--- config.mk ---
export PLATFORM = ihp-sg13g2
export DESIGN_NAME = elevator_dispatch_ctrl
export DESIGN_NICKNAME = d
export VERILOG_FILES = /design/src/rtl/elevator_dispatch_ctrl.sv
export SDC_FILE = /design/constraint.sdc
export NUM_CORES = 1
export LEC_CHECK = 0
export ABC_AREA = 1
export BUFFER_PORTS_ARGS = -buffer_cell sg13g2_buf_4
export CAP_MARGIN = 20
export CORE_MARGIN = 18
export CORE_UTILIZATION = 40
export DETAILED_ROUTE_END_ITERATION = 10
export GPL_TIMING_DRIVEN = 0
export PLACE_DENSITY = 0.67
export SLEW_MARGIN = 0
export SYNTH_ARGS = -nofsm -noshare
export SYNTH_HDL_FRONTEND = slang
export SYNTH_SLANG_ARGS = --single-unit
--- constraint.sdc ---
create_clock -name clk -period 1.4 [get_ports clk]
set_input_delay 0.14 -clock clk [delete_from_list [all_inputs] [get_ports clk]]
set_output_delay 0.14 -clock clk [all_outputs]
set_load 0.005 [all_outputs]
--- src/rtl/elevator_dispatch_ctrl.sv ---
// SCAN dispatcher for a small elevator car. It latches floor calls, paces travel and door
// dwell with one shared timer, and lets overload and fire recall override normal service.
module elevator_dispatch_ctrl #(
  parameter int unsigned NUM_FLOORS = 4,
  parameter int unsigned FLOOR_W    = 2,
  parameter int unsigned TRAVEL_CYC = 8,
  parameter int unsigned DOOR_CYC   = 6
) (
  input  logic                  clk,
  input  logic                  rst_n,
  input  logic [NUM_FLOORS-1:0] req,
  input  logic                  overload,
  input  logic                  firealarm,
  input  logic                  person_detected,
  output logic [FLOOR_W-1:0]    cur_floor,
  output logic                  moving,
  output logic                  dir_up,
  output logic                  door_open,
  output logic                  door_closed,
  output logic [NUM_FLOORS-1:0] pending,
  output logic                  arrived,
  output logic                  fire_mode
);

  localparam int unsigned TimerMax = (TRAVEL_CYC > DOOR_CYC) ? TRAVEL_CYC : DOOR_CYC;
  localparam int unsigned TimerW   = $clog2(TimerMax);
  localparam logic [TimerW-1:0]  TravelLast = TimerW'(TRAVEL_CYC - 1);
  localparam logic [TimerW-1:0]  DoorLast   = TimerW'(DOOR_CYC - 1);
  localparam logic [FLOOR_W-1:0] TopFloor   = FLOOR_W'(NUM_FLOORS - 1);

  typedef enum logic [1:0] {StIdle, StMove, StDoor, StFire} state_e;

  state_e                  state_q, state_d;
  logic [FLOOR_W-1:0]      cur_floor_q, cur_floor_d, next_floor;
  logic [TimerW-1:0]       timer_q, timer_d;
  logic [NUM_FLOORS-1:0]   pending_q, pending_d;
  logic                    dir_up_q, dir_up_d;
  logic                    moving_q, moving_d;
  logic                    door_open_q, door_open_d;
  logic                    arrived_q, arrived_d;
  logic                    fire_mode_q, fire_mode_d;
  logic                    calls_above, calls_below, calls_ahead;

  // Where the next step lands, and which latched calls lie above, below and beyond it.
  always_comb begin
    next_floor = cur_floor_q;
    if (dir_up_q && cur_floor_q != TopFloor) begin
      next_floor = cur_floor_q + 1'b1;
    end else if (!dir_up_q && cur_floor_q != '0) begin
      next_floor = cur_floor_q - 1'b1;
    end
    calls_above = 1'b0;
    calls_below = 1'b0;
    calls_ahead = 1'b0;
    for (int i = 0; i < NUM_FLOORS; i++) begin
      if (pending_q[i] && FLOOR_W'(i) > cur_floor_q) calls_above = 1'b1;
      if (pending_q[i] && FLOOR_W'(i) < cur_floor_q) calls_below = 1'b1;
      if (pending_q[i] && dir_up_q && FLOOR_W'(i) > next_floor) calls_ahead = 1'b1;
      if (pending_q[i] && !dir_up_q && FLOOR_W'(i) < next_floor) calls_ahead = 1'b1;
    end
  end

  always_comb begin
    state_d     = state_q;
    cur_floor_d = cur_floor_q;
    dir_up_d    = dir_up_q;
    timer_d     = timer_q;
    moving_d    = moving_q;
    door_open_d = door_open_q;
    arrived_d   = 1'b0;
    fire_mode_d = fire_mode_q;
    pending_d   = pending_q | ((fire_mode_q || firealarm) ? '0 : req);

    if (firealarm && state_q != StFire) begin
      // Recall abandons any segment in flight; the car restarts from the floor it last passed.
      state_d     = StFire;
      fire_mode_d = 1'b1;
      pending_d   = '0;
      timer_d     = '0;
      if (cur_floor_q == '0) begin
        door_open_d = 1'b1;
        moving_d    = 1'b0;
        arrived_d   = 1'b1;
      end else begin
        door_open_d = 1'b0;
        moving_d    = 1'b1;
        dir_up_d    = 1'b0;
      end
    end else begin
      unique case (state_q)
        StIdle: begin
          if (pending_q[cur_floor_q]) begin
            state_d                = StDoor;
            door_open_d            = 1'b1;
            timer_d                = '0;
            pending_d[cur_floor_q] = 1'b0;
          end else if (!overload && (calls_above || calls_below)) begin
            state_d  = StMove;
            moving_d = 1'b1;
            timer_d  = '0;
            dir_up_d = (dir_up_q && calls_above) || !calls_below;
          end
        end
        StMove: begin
          if (timer_q != TravelLast) begin
            timer_d = timer_q + 1'b1;
          end else begin
            timer_d     = '0;
            cur_floor_d = next_floor;
            if (pending_q[next_floor]) begin
              state_d               = StDoor;
              moving_d              = 1'b0;
              door_open_d           = 1'b1;
              arrived_d             = 1'b1;
              pending_d[next_floor] = 1'b0;
            end else if (!calls_ahead) begin
              state_d  = StIdle;
              moving_d = 1'b0;
            end
          end
        end
        StDoor: begin
          door_open_d            = 1'b1;
          pending_d[cur_floor_q] = 1'b0;
          if (person_detected || overload) begin
            timer_d = '0;
          end else if (timer_q == DoorLast) begin
            state_d     = StIdle;
            door_open_d = 1'b0;
            timer_d     = '0;
          end else begin
            timer_d = timer_q + 1'b1;
          end
        end
        StFire: begin
          pending_d = '0;
          if (!firealarm) begin
            state_d     = StDoor;
            fire_mode_d = 1'b0;
            door_open_d = 1'b1;
            moving_d    = 1'b0;
            timer_d     = '0;
          end else if (cur_floor_q != '0) begin
            moving_d    = 1'b1;
            door_open_d = 1'b0;
            if (timer_q == TravelLast) begin
              timer_d     = '0;
              cur_floor_d = cur_floor_q - 1'b1;
              if (cur_floor_q == FLOOR_W'(1)) begin
                moving_d    = 1'b0;
                door_open_d = 1'b1;
                arrived_d   = 1'b1;
              end
            end else begin
              timer_d = timer_q + 1'b1;
            end
          end else begin
            door_open_d = 1'b1;
            moving_d    = 1'b0;
          end
        end
        default: state_d = StIdle;
      endcase
    end
  end

  always_ff @(posedge clk) begin
    if (!rst_n) begin
      state_q     <= StIdle;
      cur_floor_q <= '0;
      dir_up_q    <= 1'b1;
      timer_q     <= '0;
      pending_q   <= '0;
      moving_q    <= 1'b0;
      door_open_q <= 1'b0;
      arrived_q   <= 1'b0;
      fire_mode_q <= 1'b0;
    end else begin
      state_q     <= state_d;
      cur_floor_q <= cur_floor_d;
      dir_up_q    <= dir_up_d;
      timer_q     <= timer_d;
      pending_q   <= pending_d;
      moving_q    <= moving_d;
      door_open_q <= door_open_d;
      arrived_q   <= arrived_d;
      fire_mode_q <= fire_mode_d;
    end
  end

  assign cur_floor   = cur_floor_q;
  assign moving      = moving_q;
  assign dir_up      = dir_up_q;
  assign door_open   = door_open_q;
  assign door_closed = ~door_open_q;
  assign pending     = pending_q;
  assign arrived     = arrived_q;
  assign fire_mode   = fire_mode_q;

endmodule
==> results.toml, run 1 <==
[critical_path]
crit_required_ns = 1.48
crit_family = "simple AND/OR/NAND/NOR gates"
timing.rr.end = "state_q[0]$_SDFFE_PN0P_"
reg2reg_slack_ns = 0.11
crit_path_start_kind = "register"
cp.arrival_ns = 1.37
critical-path-slowest-cell = "dfrbpq_2"
path_buf_inv = 2
r2r-start = "cur_floor[1]$_SDFFE_PN0P_"
r2r_cells = 12
crit_top_cell = "nor2_2"
max_stage_delay_ns = 0.21
cp_cell_sequence = "buf_16 -> nor2_2 -> nor2_2 -> nor2b_2 -> inv_2 -> nand2_2 -> nor2b_2 -> nor2_2 -> nand3_1 -> nand3_1 -> nand2_1 -> nor2_2"
endpoint_kind = "register"
worstPathMaxFanout = 8
path_class = "reg2reg"

[sta]
skew_ns = 0.007645
tns_ns = 0
drv_slew = 0
layout_worst_path_cycle_share_pct = 92.16
finalSetupViolations = 0
max_freq_mhz = 775.0
worstMarginPinSlew_ns = 0.2872
finalHoldViolCount = 0
maxSlewHeadroom_pct = 88.55
drv_fanout = 0
fin_crit_ns = 1.290

[synth]
yosys-top-cells-area = "dfrbpq_1, a21oi_1, nand2_1"
synth_cells = 211
synth_top_area_share_pct = 32.10
yosysWarnings = 1
yosys.cell_types.count = 21
ys_ff_latch = 16
avgSynthCellArea_um2 = 11.57
yosysSeqAreaShare_pct = 32.10
synth_top_area_cell = "dfrbpq_1"
netlist_area_um2 = 2442

[floorplanning]
floorplan.die_area_um2 = 13030
ioPinCount = 21
dieWidth_um = 114.1
coreArea_um2 = 5879
die_y_um = 114.1
row_count = 20
initial_utilization_pct = 41.54
tap-cell-count = 0

[cts]
cts_buffers = 5
clock_sinks = 16
cts_buffer_depth = 2
cts.clk_slew.worst_paths_ns = 0.04
root_buffer = "buf_4"
cts_tree = "built"
cts_max_level = 2
insertion_delay_ns = 0.19
holdBufCountCts = 0

[placed_design]
place.gp.congestion = 0.4562
place_inst = 247
io_buffers = 20
dpl.hpwl_um = 3953

[flow_run]
drv_cap = 0

[final_layout]
diodes = 0
drive_gt1_share_pct = 21.67
final_cells = 263
syn2layout_area_growth_pct = 24.00
fin_nets = 274
layout_commonest_cell = "a21oi_1"
mostFrequentLayoutCells = "a21oi_1, nand2_1, inv_1, nor2_1, buf_4"

[power_and_ir_drop]
p_leak_nw = 187.9
ir_drop_v = 0.006669
powerDensity_nw_per_um2 = 562.1

[global_routing]
overflow = 0
grt.total_usage_pct = 5.560
grt_pass1_wl_um = 7876
grt_start_max_net_pins = 9
grt_pass1_vias = 1357
antenna_found_initial = 0

[min_path]
min_from = "rst_n"
hp-class = "in2reg"
min_to = "moving$_SDFFE_PN0P_"
hold_path_depth = 3

[drt]
drtIter0Drc = 91
route.detailed.drc = 0
wl_um = 5060
avgRoutedWirePerCell_um = 19.24
dr_wl_metal3_um = 2162
firstDrtPassIters = 4
drtAntennaViolNets = 0
vias_per_cell = 5.471
dr_wl_metal4_um = 143
wl_metal2_um = 2753
vias = 1439

[run_status]
outcome = "complete, no violations"
==> per-stage QoR <==
step           worst slack [ns]  hold slack (ns)  instance area (um2)  total power [mW]  utilization (%)
2_1_floorplan            0.2766           0.2256                 2551             1.234                -
3_3_place_gp             0.1051           0.2754                 2841             1.420            48.33
3_5_place_dp            -0.1293           0.2769                 2849             1.427            48.46
4_1_cts                 0.01327           0.1211                 2939             1.688            50.00
5_1_grt               -0.009374           0.1199                 3028             1.826            51.51
6_report                 0.1097           0.1205                 3028             1.702            51.51
==> cells by family after synthesis <==
group,share of synthesized area (%)
flops,32.10
compound gates,18.28
other cells,0.2972
simple gates,40.42
buf+inv,8.915
==> how the worst max path moves through the flow <==
stage,start,slack (ns),endpoint,depth (start not counted)
4_1_cts,cur_floor[1]$_SDFFE_PN0P_,0.01,arrived$_SDFF_PN0_,13
3_3_place_gp,cur_floor[1]$_SDFFE_PN0P_,0.11,timer_q[0]$_SDFFE_PP0P_,11
5_1_grt,cur_floor[0]$_SDFFE_PN0P_,-0.009,timer_q[0]$_SDFFE_PP0P_,10
2_1_floorplan,cur_floor[1]$_SDFFE_PN0P_,0.28,timer_q[1]$_SDFFE_PP0P_,12
3_5_place_dp,cur_floor[1]$_SDFFE_PN0P_,-0.13,timer_q[0]$_SDFFE_PP0P_,10
6_report,cur_floor[1]$_SDFFE_PN0P_,0.11,state_q[0]$_SDFFE_PN0P_,12
==> tightest hold or removal path: stages <==
cell and delay (ns):
buf_4 0.07, nand2_1 0.04, nor2_1 0.03
==> sequential cells by signal, summed over array words and instances, names as in the netlist <==
name	count
timer_q	3
dir_up	1
moving	1
fire_mode	1
cur_floor	2
pending	4
state_q	2
door_open	1
arrived	1
==> power breakdown <==
| part | switching [mW] | total [mW] | internal, mW |
|---|---|---|---|
| Sequential | 0.0565 | 0.782 | 0.726 |
| Clock | 0.117 | 0.248 | 0.131 |
| Combinational | 0.381 | 0.672 | 0.291 |
==> cells in the mapped netlist, drive strengths merged <==
| cell type | n |
|---|---|
| nand2b | 9 |
| nand3 | 13 |
| a21oi | 35 |
| o21ai | 13 |
| and2 | 1 |
| nand2 | 45 |
| dfrbpq | 16 |
| buf | 1 |
| nor3 | 7 |
| inv | 29 |
| nor2b | 7 |
| nor2 | 30 |
| nand3b | 1 |
| nand4 | 3 |
| tiehi | 1 |
==> final cells by class <==
cell class	count	area, um2
fillers	383	2850
multi-input cells	164	1459
flip-flops and latches	16	785.6
repair buffers	33	422.8
inverters	29	172.4
tie cells	16	116.1
clock buffers	5	72.58
==> routing by layer <==
layer,up-vias,GRT usage (%),part of all wire (%)
Metal1,791,-,-
Metal3,37,8.814,43
Metal2,611,14.03,54
Metal5,-,0,0
Metal4,0,0,2.8
==> what timing repair did <==
action / in CTS / in global routing
pin swaps: 1 / 6
gates resized for setup: 2 / 10
setup buffers: 2 / 10
endpoints found under the setup margin: 12 / 13
endpoints found under the hold margin: 0 / 0
(Power assumes the default switching activity.)
==> run 2, diff against run 1 <==
--- a/config.mk
+++ b/config.mk
@@ -11,7 +11,6 @@
 export CORE_MARGIN = 18
 export CORE_UTILIZATION = 40
 export DETAILED_ROUTE_END_ITERATION = 10
-export GPL_TIMING_DRIVEN = 0
 export PLACE_DENSITY = 0.67
 export SLEW_MARGIN = 0
 export SYNTH_ARGS = -nofsm -noshare
==> results.toml, run 2 (same netlist as run 1, synthesis figures left out) <==
[run_status]
outcome = "complete, no violations"

[min_path]
hp-class = "in2reg"

[critical_path]
crit_family = "simple AND/OR/NAND/NOR gates"
max_stage_delay_ns = 0.23
worstPathMaxFanout = 8
path_buf_inv = 1
crit_required_ns = 1.46
crit_path_start_kind = "register"
endpoint_kind = "register"
critical-path-slowest-cell = "dfrbpq_2"
crit_top_cell = "nand2_2"
cp.arrival_ns = 1.32
path_class = "reg2reg"
cp_cell_sequence = "nor2_2 -> buf_1 -> nand2_2 -> nand2_2 -> nand2_2 -> nand2_2 -> nand2_2 -> nand2_2 -> o21ai_1 -> nor2_1 -> a21oi_1 -> nor2_1"

[placed_design]
placed_cell_area_um2 = 2847
pre_cts_ws_ns = 0.09222
place.gp.congestion = 0.4627
io_buffers = 20
place_inst = 252
dpl.hpwl_um = 4047

[sta]
fin_crit_ns = 1.258
drv_slew = 0
skew_ns = 0.002006
rsz0062_at_grt = "no"
tns_ns = 0
max_freq_mhz = 795.0
hold_ws_ns = 0.1313
finalHoldViolCount = 0
drv_fanout = 0
worst_slack_ns = 0.1421
finalSetupViolations = 0
layout_worst_path_cycle_share_pct = 89.85
maxSlewHeadroom_pct = 89.32
worstMarginPinSlew_ns = 0.2677

[floorplanning]
tap-cell-count = 0
dieWidth_um = 114.1
row_count = 20
initial_utilization_pct = 41.54
ioPinCount = 21
floorplan.die_area_um2 = 13030
die_y_um = 114.1
coreArea_um2 = 5879

[final_layout]
mostFrequentLayoutCells = "nand2_1, a21oi_1, nor2_1"
fin_nets = 270
diodes = 0
drive_gt1_share_pct = 19.69
num-fill-cells = 384
syn2layout_area_growth_pct = 20.43
layout_commonest_cell = "nand2_1"
largest_reg_flops = 4
final_cells = 259
utilization_pct = 50.03
design_area_um2 = 2941

[power_and_ir_drop]
totalPowerFinal_mw = 1.678
powerDensity_nw_per_um2 = 570.6
p_leak_nw = 190.7
ir_drop_v = 0.01077

[drt]
avgRoutedWirePerCell_um = 18.97
drtAntennaViolNets = 0
vias_per_cell = 5.575
vias = 1444
firstDrtPassIters = 4
wl_um = 4912
drtIter0Drc = 98
route.detailed.drc = 0

[cts]
cts.clk_slew.worst_paths_ns = 0.04
clock_sinks = 16
root_buffer = "buf_4"
cts_buffer_depth = 2
cts_tree = "built"
cts_max_level = 2
cts_buffers = 5
insertion_delay_ns = 0.18

[flow_run]
drv_cap = 0

[global_routing]
grt_start_max_net_pins = 9
grt.total_usage_pct = 5.706
grt_pass1_wl_um = 8265
grt_pass1_vias = 1444
overflow = 0
antenna_found_initial = 0
## run 2: tightest hold or removal path, cell delays in order
cell and delay (ns):
buf_4 0.07, nand2_1 0.04, nor2_1 0.03
## run 2: cell type report
type                       count  area [um2]  area share (%)
multi-input combinational    164        1437           48.86
sequential                    16       787.5           26.77
timing repair buffer          29       355.6           12.09
inverter                      29       172.4           5.861
tie                           16       116.1           3.948
clock buffer                   5       72.58           2.468
## run 2: per-layer routing
layer / track usage [%] / vias up / routed length [um]
Metal5: 0 / - / 0
Metal4: 0.2239 / 0 / 176
Metal3: 9.298 / 38 / 2166
Metal2: 13.84 / 627 / 2568
Metal1: - / 779 / -
## run 2: timing repair
action,in CTS,in global routing
gates resized for setup,0,3
endpoints found under the setup margin,0,5
setup buffers,0,2
hold buffers,0,0
## run 2: final timing paths
| check | start | endpoint | slack (ns) | cells after the start |
|---|---|---|---|---|
| worst min register to register | timer_q[2]$_SDFFE_PP0P_ | timer_q[2]$_SDFFE_PP0P_ | 0.28 | 2 |
| worst max register to register | cur_floor[1]$_SDFFE_PN0P_ | timer_q[1]$_SDFFE_PP0P_ | 0.14 | 12 |
| worst min-delay path | rst_n | moving$_SDFFE_PN0P_ | 0.13 | 3 |
| worst max-delay path | cur_floor[1]$_SDFFE_PN0P_ | timer_q[1]$_SDFFE_PP0P_ | 0.14 | 12 |
## run 2: report_power, final
group | internal [mW] | switching, mW | total (mW)
Sequential | 0.726 | 0.0537 | 0.780
Clock | 0.131 | 0.107 | 0.238
Combinational | 0.281 | 0.379 | 0.660
Total | 1.14 | 0.540 | 1.68
==> run 3, diff against run 2 <==
--- a/config.mk
+++ b/config.mk
@@ -5,7 +5,6 @@
 export SDC_FILE = /design/constraint.sdc
 export NUM_CORES = 1
 export LEC_CHECK = 0
-export ABC_AREA = 1
 export BUFFER_PORTS_ARGS = -buffer_cell sg13g2_buf_4
 export CAP_MARGIN = 20
 export CORE_MARGIN = 18
==> results.toml, run 3 <==
[drt]
route.detailed.drc = 0
wl_metal2_um = 2764
vias_per_cell = 6.098
avgRoutedWirePerCell_um = 22.71
dr_wl_metal4_um = 123
firstDrtPassIters = 4
drtAntennaViolNets = 0
vias = 1427
dr_wl_metal3_um = 2425
top_layer_used = "Metal4"
wl_um = 5313
drtIter0Drc = 116

[critical_path]
endpoint_kind = "register"
cp_cell_sequence = "buf_1 -> nor2_1 -> a221oi_1 -> o21ai_1 -> a21oi_1 -> o21ai_1 -> nand4_1"
max_stage_delay_ns = 0.29
crit_path_start_kind = "register"
crit_required_ns = 1.46
critical-path-slowest-cell = "dfrbpq_1"
crit_top_cell = "o21ai_1"
worstPathMaxFanout = 8
cp.arrival_ns = 1.35
path_class = "reg2reg"

[power_and_ir_drop]
p_leak_nw = 188.1
totalPowerFinal_mw = 1.180
powerDensity_nw_per_um2 = 407.1
ir_drop_v = 0.002160

[cts]
cts_tree = "built"
clock_sinks = 16
root_buffer = "buf_4"
cts_buffers = 5
insertion_delay_ns = 0.18
cts_max_level = 2
cts_buffer_depth = 2
cts.clk_slew.worst_paths_ns = 0.04
holdBufCountCts = 0

[synth]
yosys.cell_types.count = 29
synth_cells = 184
avgSynthCellArea_um2 = 13.11
yosysSeqAreaShare_pct = 32.51
yosysWarnings = 1
synth_top_area_share_pct = 32.51
ys.flop_type = "dfrbpq_1"
yosys-top-cells-area = "dfrbpq_1, a21oi_1, o21ai_1"
synth_top_area_cell = "dfrbpq_1"
netlist_area_um2 = 2411
synthTopCellsByCount = "a21oi_1, nor2_1, o21ai_1, dfrbpq_1, inv_1"
ys_ff_latch = 16

[flow_run]
drv_cap = 0

[floorplanning]
dieWidth_um = 113.6
ioPinCount = 21
row_count = 20
tap-cell-count = 0
initial_utilization_pct = 41.27
coreArea_um2 = 5842
floorplan.die_area_um2 = 12910
die_y_um = 113.6

[sta]
finalSetupViolations = 0
finalHoldViolCount = 0
worst_slack_ns = 0.1057
fin_crit_ns = 1.294
maxSlewHeadroom_pct = 88.92
drv_fanout = 0
drv_slew = 0
rsz0062_at_grt = "no"
worstMarginPinSlew_ns = 0.2778
tns_ns = 0
max_freq_mhz = 772.6
skew_ns = 0.005628
layout_worst_path_cycle_share_pct = 92.45

[placed_design]
dpl.hpwl_um = 4160
io_buffers = 20
pre_cts_ws_ns = 0.07789
placed_cell_area_um2 = 2809
place_inst = 227
place.gp.congestion = 0.4741

[final_layout]
mostFrequentLayoutCells = "buf_4, nor2_1, a21oi_1"
fin_nets = 245
largest_reg_flops = 4
layout_commonest_cell = "buf_4"
drive_gt1_share_pct = 13.25
design_area_um2 = 2899
syn2layout_area_growth_pct = 20.24
diodes = 0
final_cells = 234

[global_routing]
grt_pass1_wl_um = 8596
grt_pass1_vias = 1411
antenna_found_initial = 0
grt_start_max_net_pins = 9
overflow = 0
grt.total_usage_pct = 6.206

[run_status]
outcome = "complete, no violations"

[min_path]
hp-class = "in2reg"
-- run 3: stage by stage --
stage / hold slack, ns / utilization (%)
after floorplan: 0.2225 / -
after global placement: 0.3249 / 48.07
after detailed placement: 0.3211 / 48.07
after CTS: 0.1250 / 49.32
after global routing: 0.1339 / 49.63
final: 0.1411 / 49.63
-- run 3: path summary, 6_finish.rpt --
kind	start	to	slack [ns]	cells after the start
worst max-delay path	cur_floor[1]$_SDFFE_PN0P_	dir_up$_SDFFE_PN1P_	0.11	7
worst min-delay path	rst_n	dir_up$_SDFFE_PN1P_	0.14	2
worst max register to register	cur_floor[1]$_SDFFE_PN0P_	dir_up$_SDFFE_PN1P_	0.11	7
worst min register to register	timer_q[2]$_SDFFE_PP0P_	timer_q[2]$_SDFFE_PP0P_	0.36	2
-- run 3: what timing repair did --
action / in CTS / in global routing
setup buffers: 0 / 2
setup endpoints to repair: 0 / 7
gates resized for setup: 0 / 1
-- run 3: cells by family after synthesis --
family | share of synthesized area (%)
compound gates | 22.19
other cells | 0.3010
flops | 32.51
simple gates | 31.75
mux | 3.838
buf+inv | 8.804
xor+xnor | 0.6020
-- run 3: area by class of cell --
cell class | count | area (um2)
Fill cell | 391 | 2943
Multi-Input combinational cell | 144 | 1408
Sequential cell | 16 | 785.6
Timing Repair Buffer | 42 | 457.2
Tie cell | 16 | 116.1
Clock buffer | 5 | 72.58
Inverter | 11 | 59.88
-- run 3: metal layers --
layer / track usage [%] / up-vias
Metal1: - / 753
Metal2: 15.74 / 642
Metal3: 9.792 / 32
Metal4: 0 / 0
Metal5: 0 / -
-- run 3: report_power, final --
| group | internal, mW | switching [mW] |
|---|---|---|
| logic | 0.117 | 0.138 |
| registers | 0.655 | 0.0334 |
| clock network | 0.131 | 0.106 |
| total | 0.903 | 0.277 |
-- run 3: worst max-delay path: cells and delay by family, from the launching register on --
kind,cells,cell delay [ns]
buffers and inverters,1,0.13
AO/OA/AOI/OAI,4,0.65
flip-flops,1,0.29
AND/OR/NAND/NOR,2,0.11
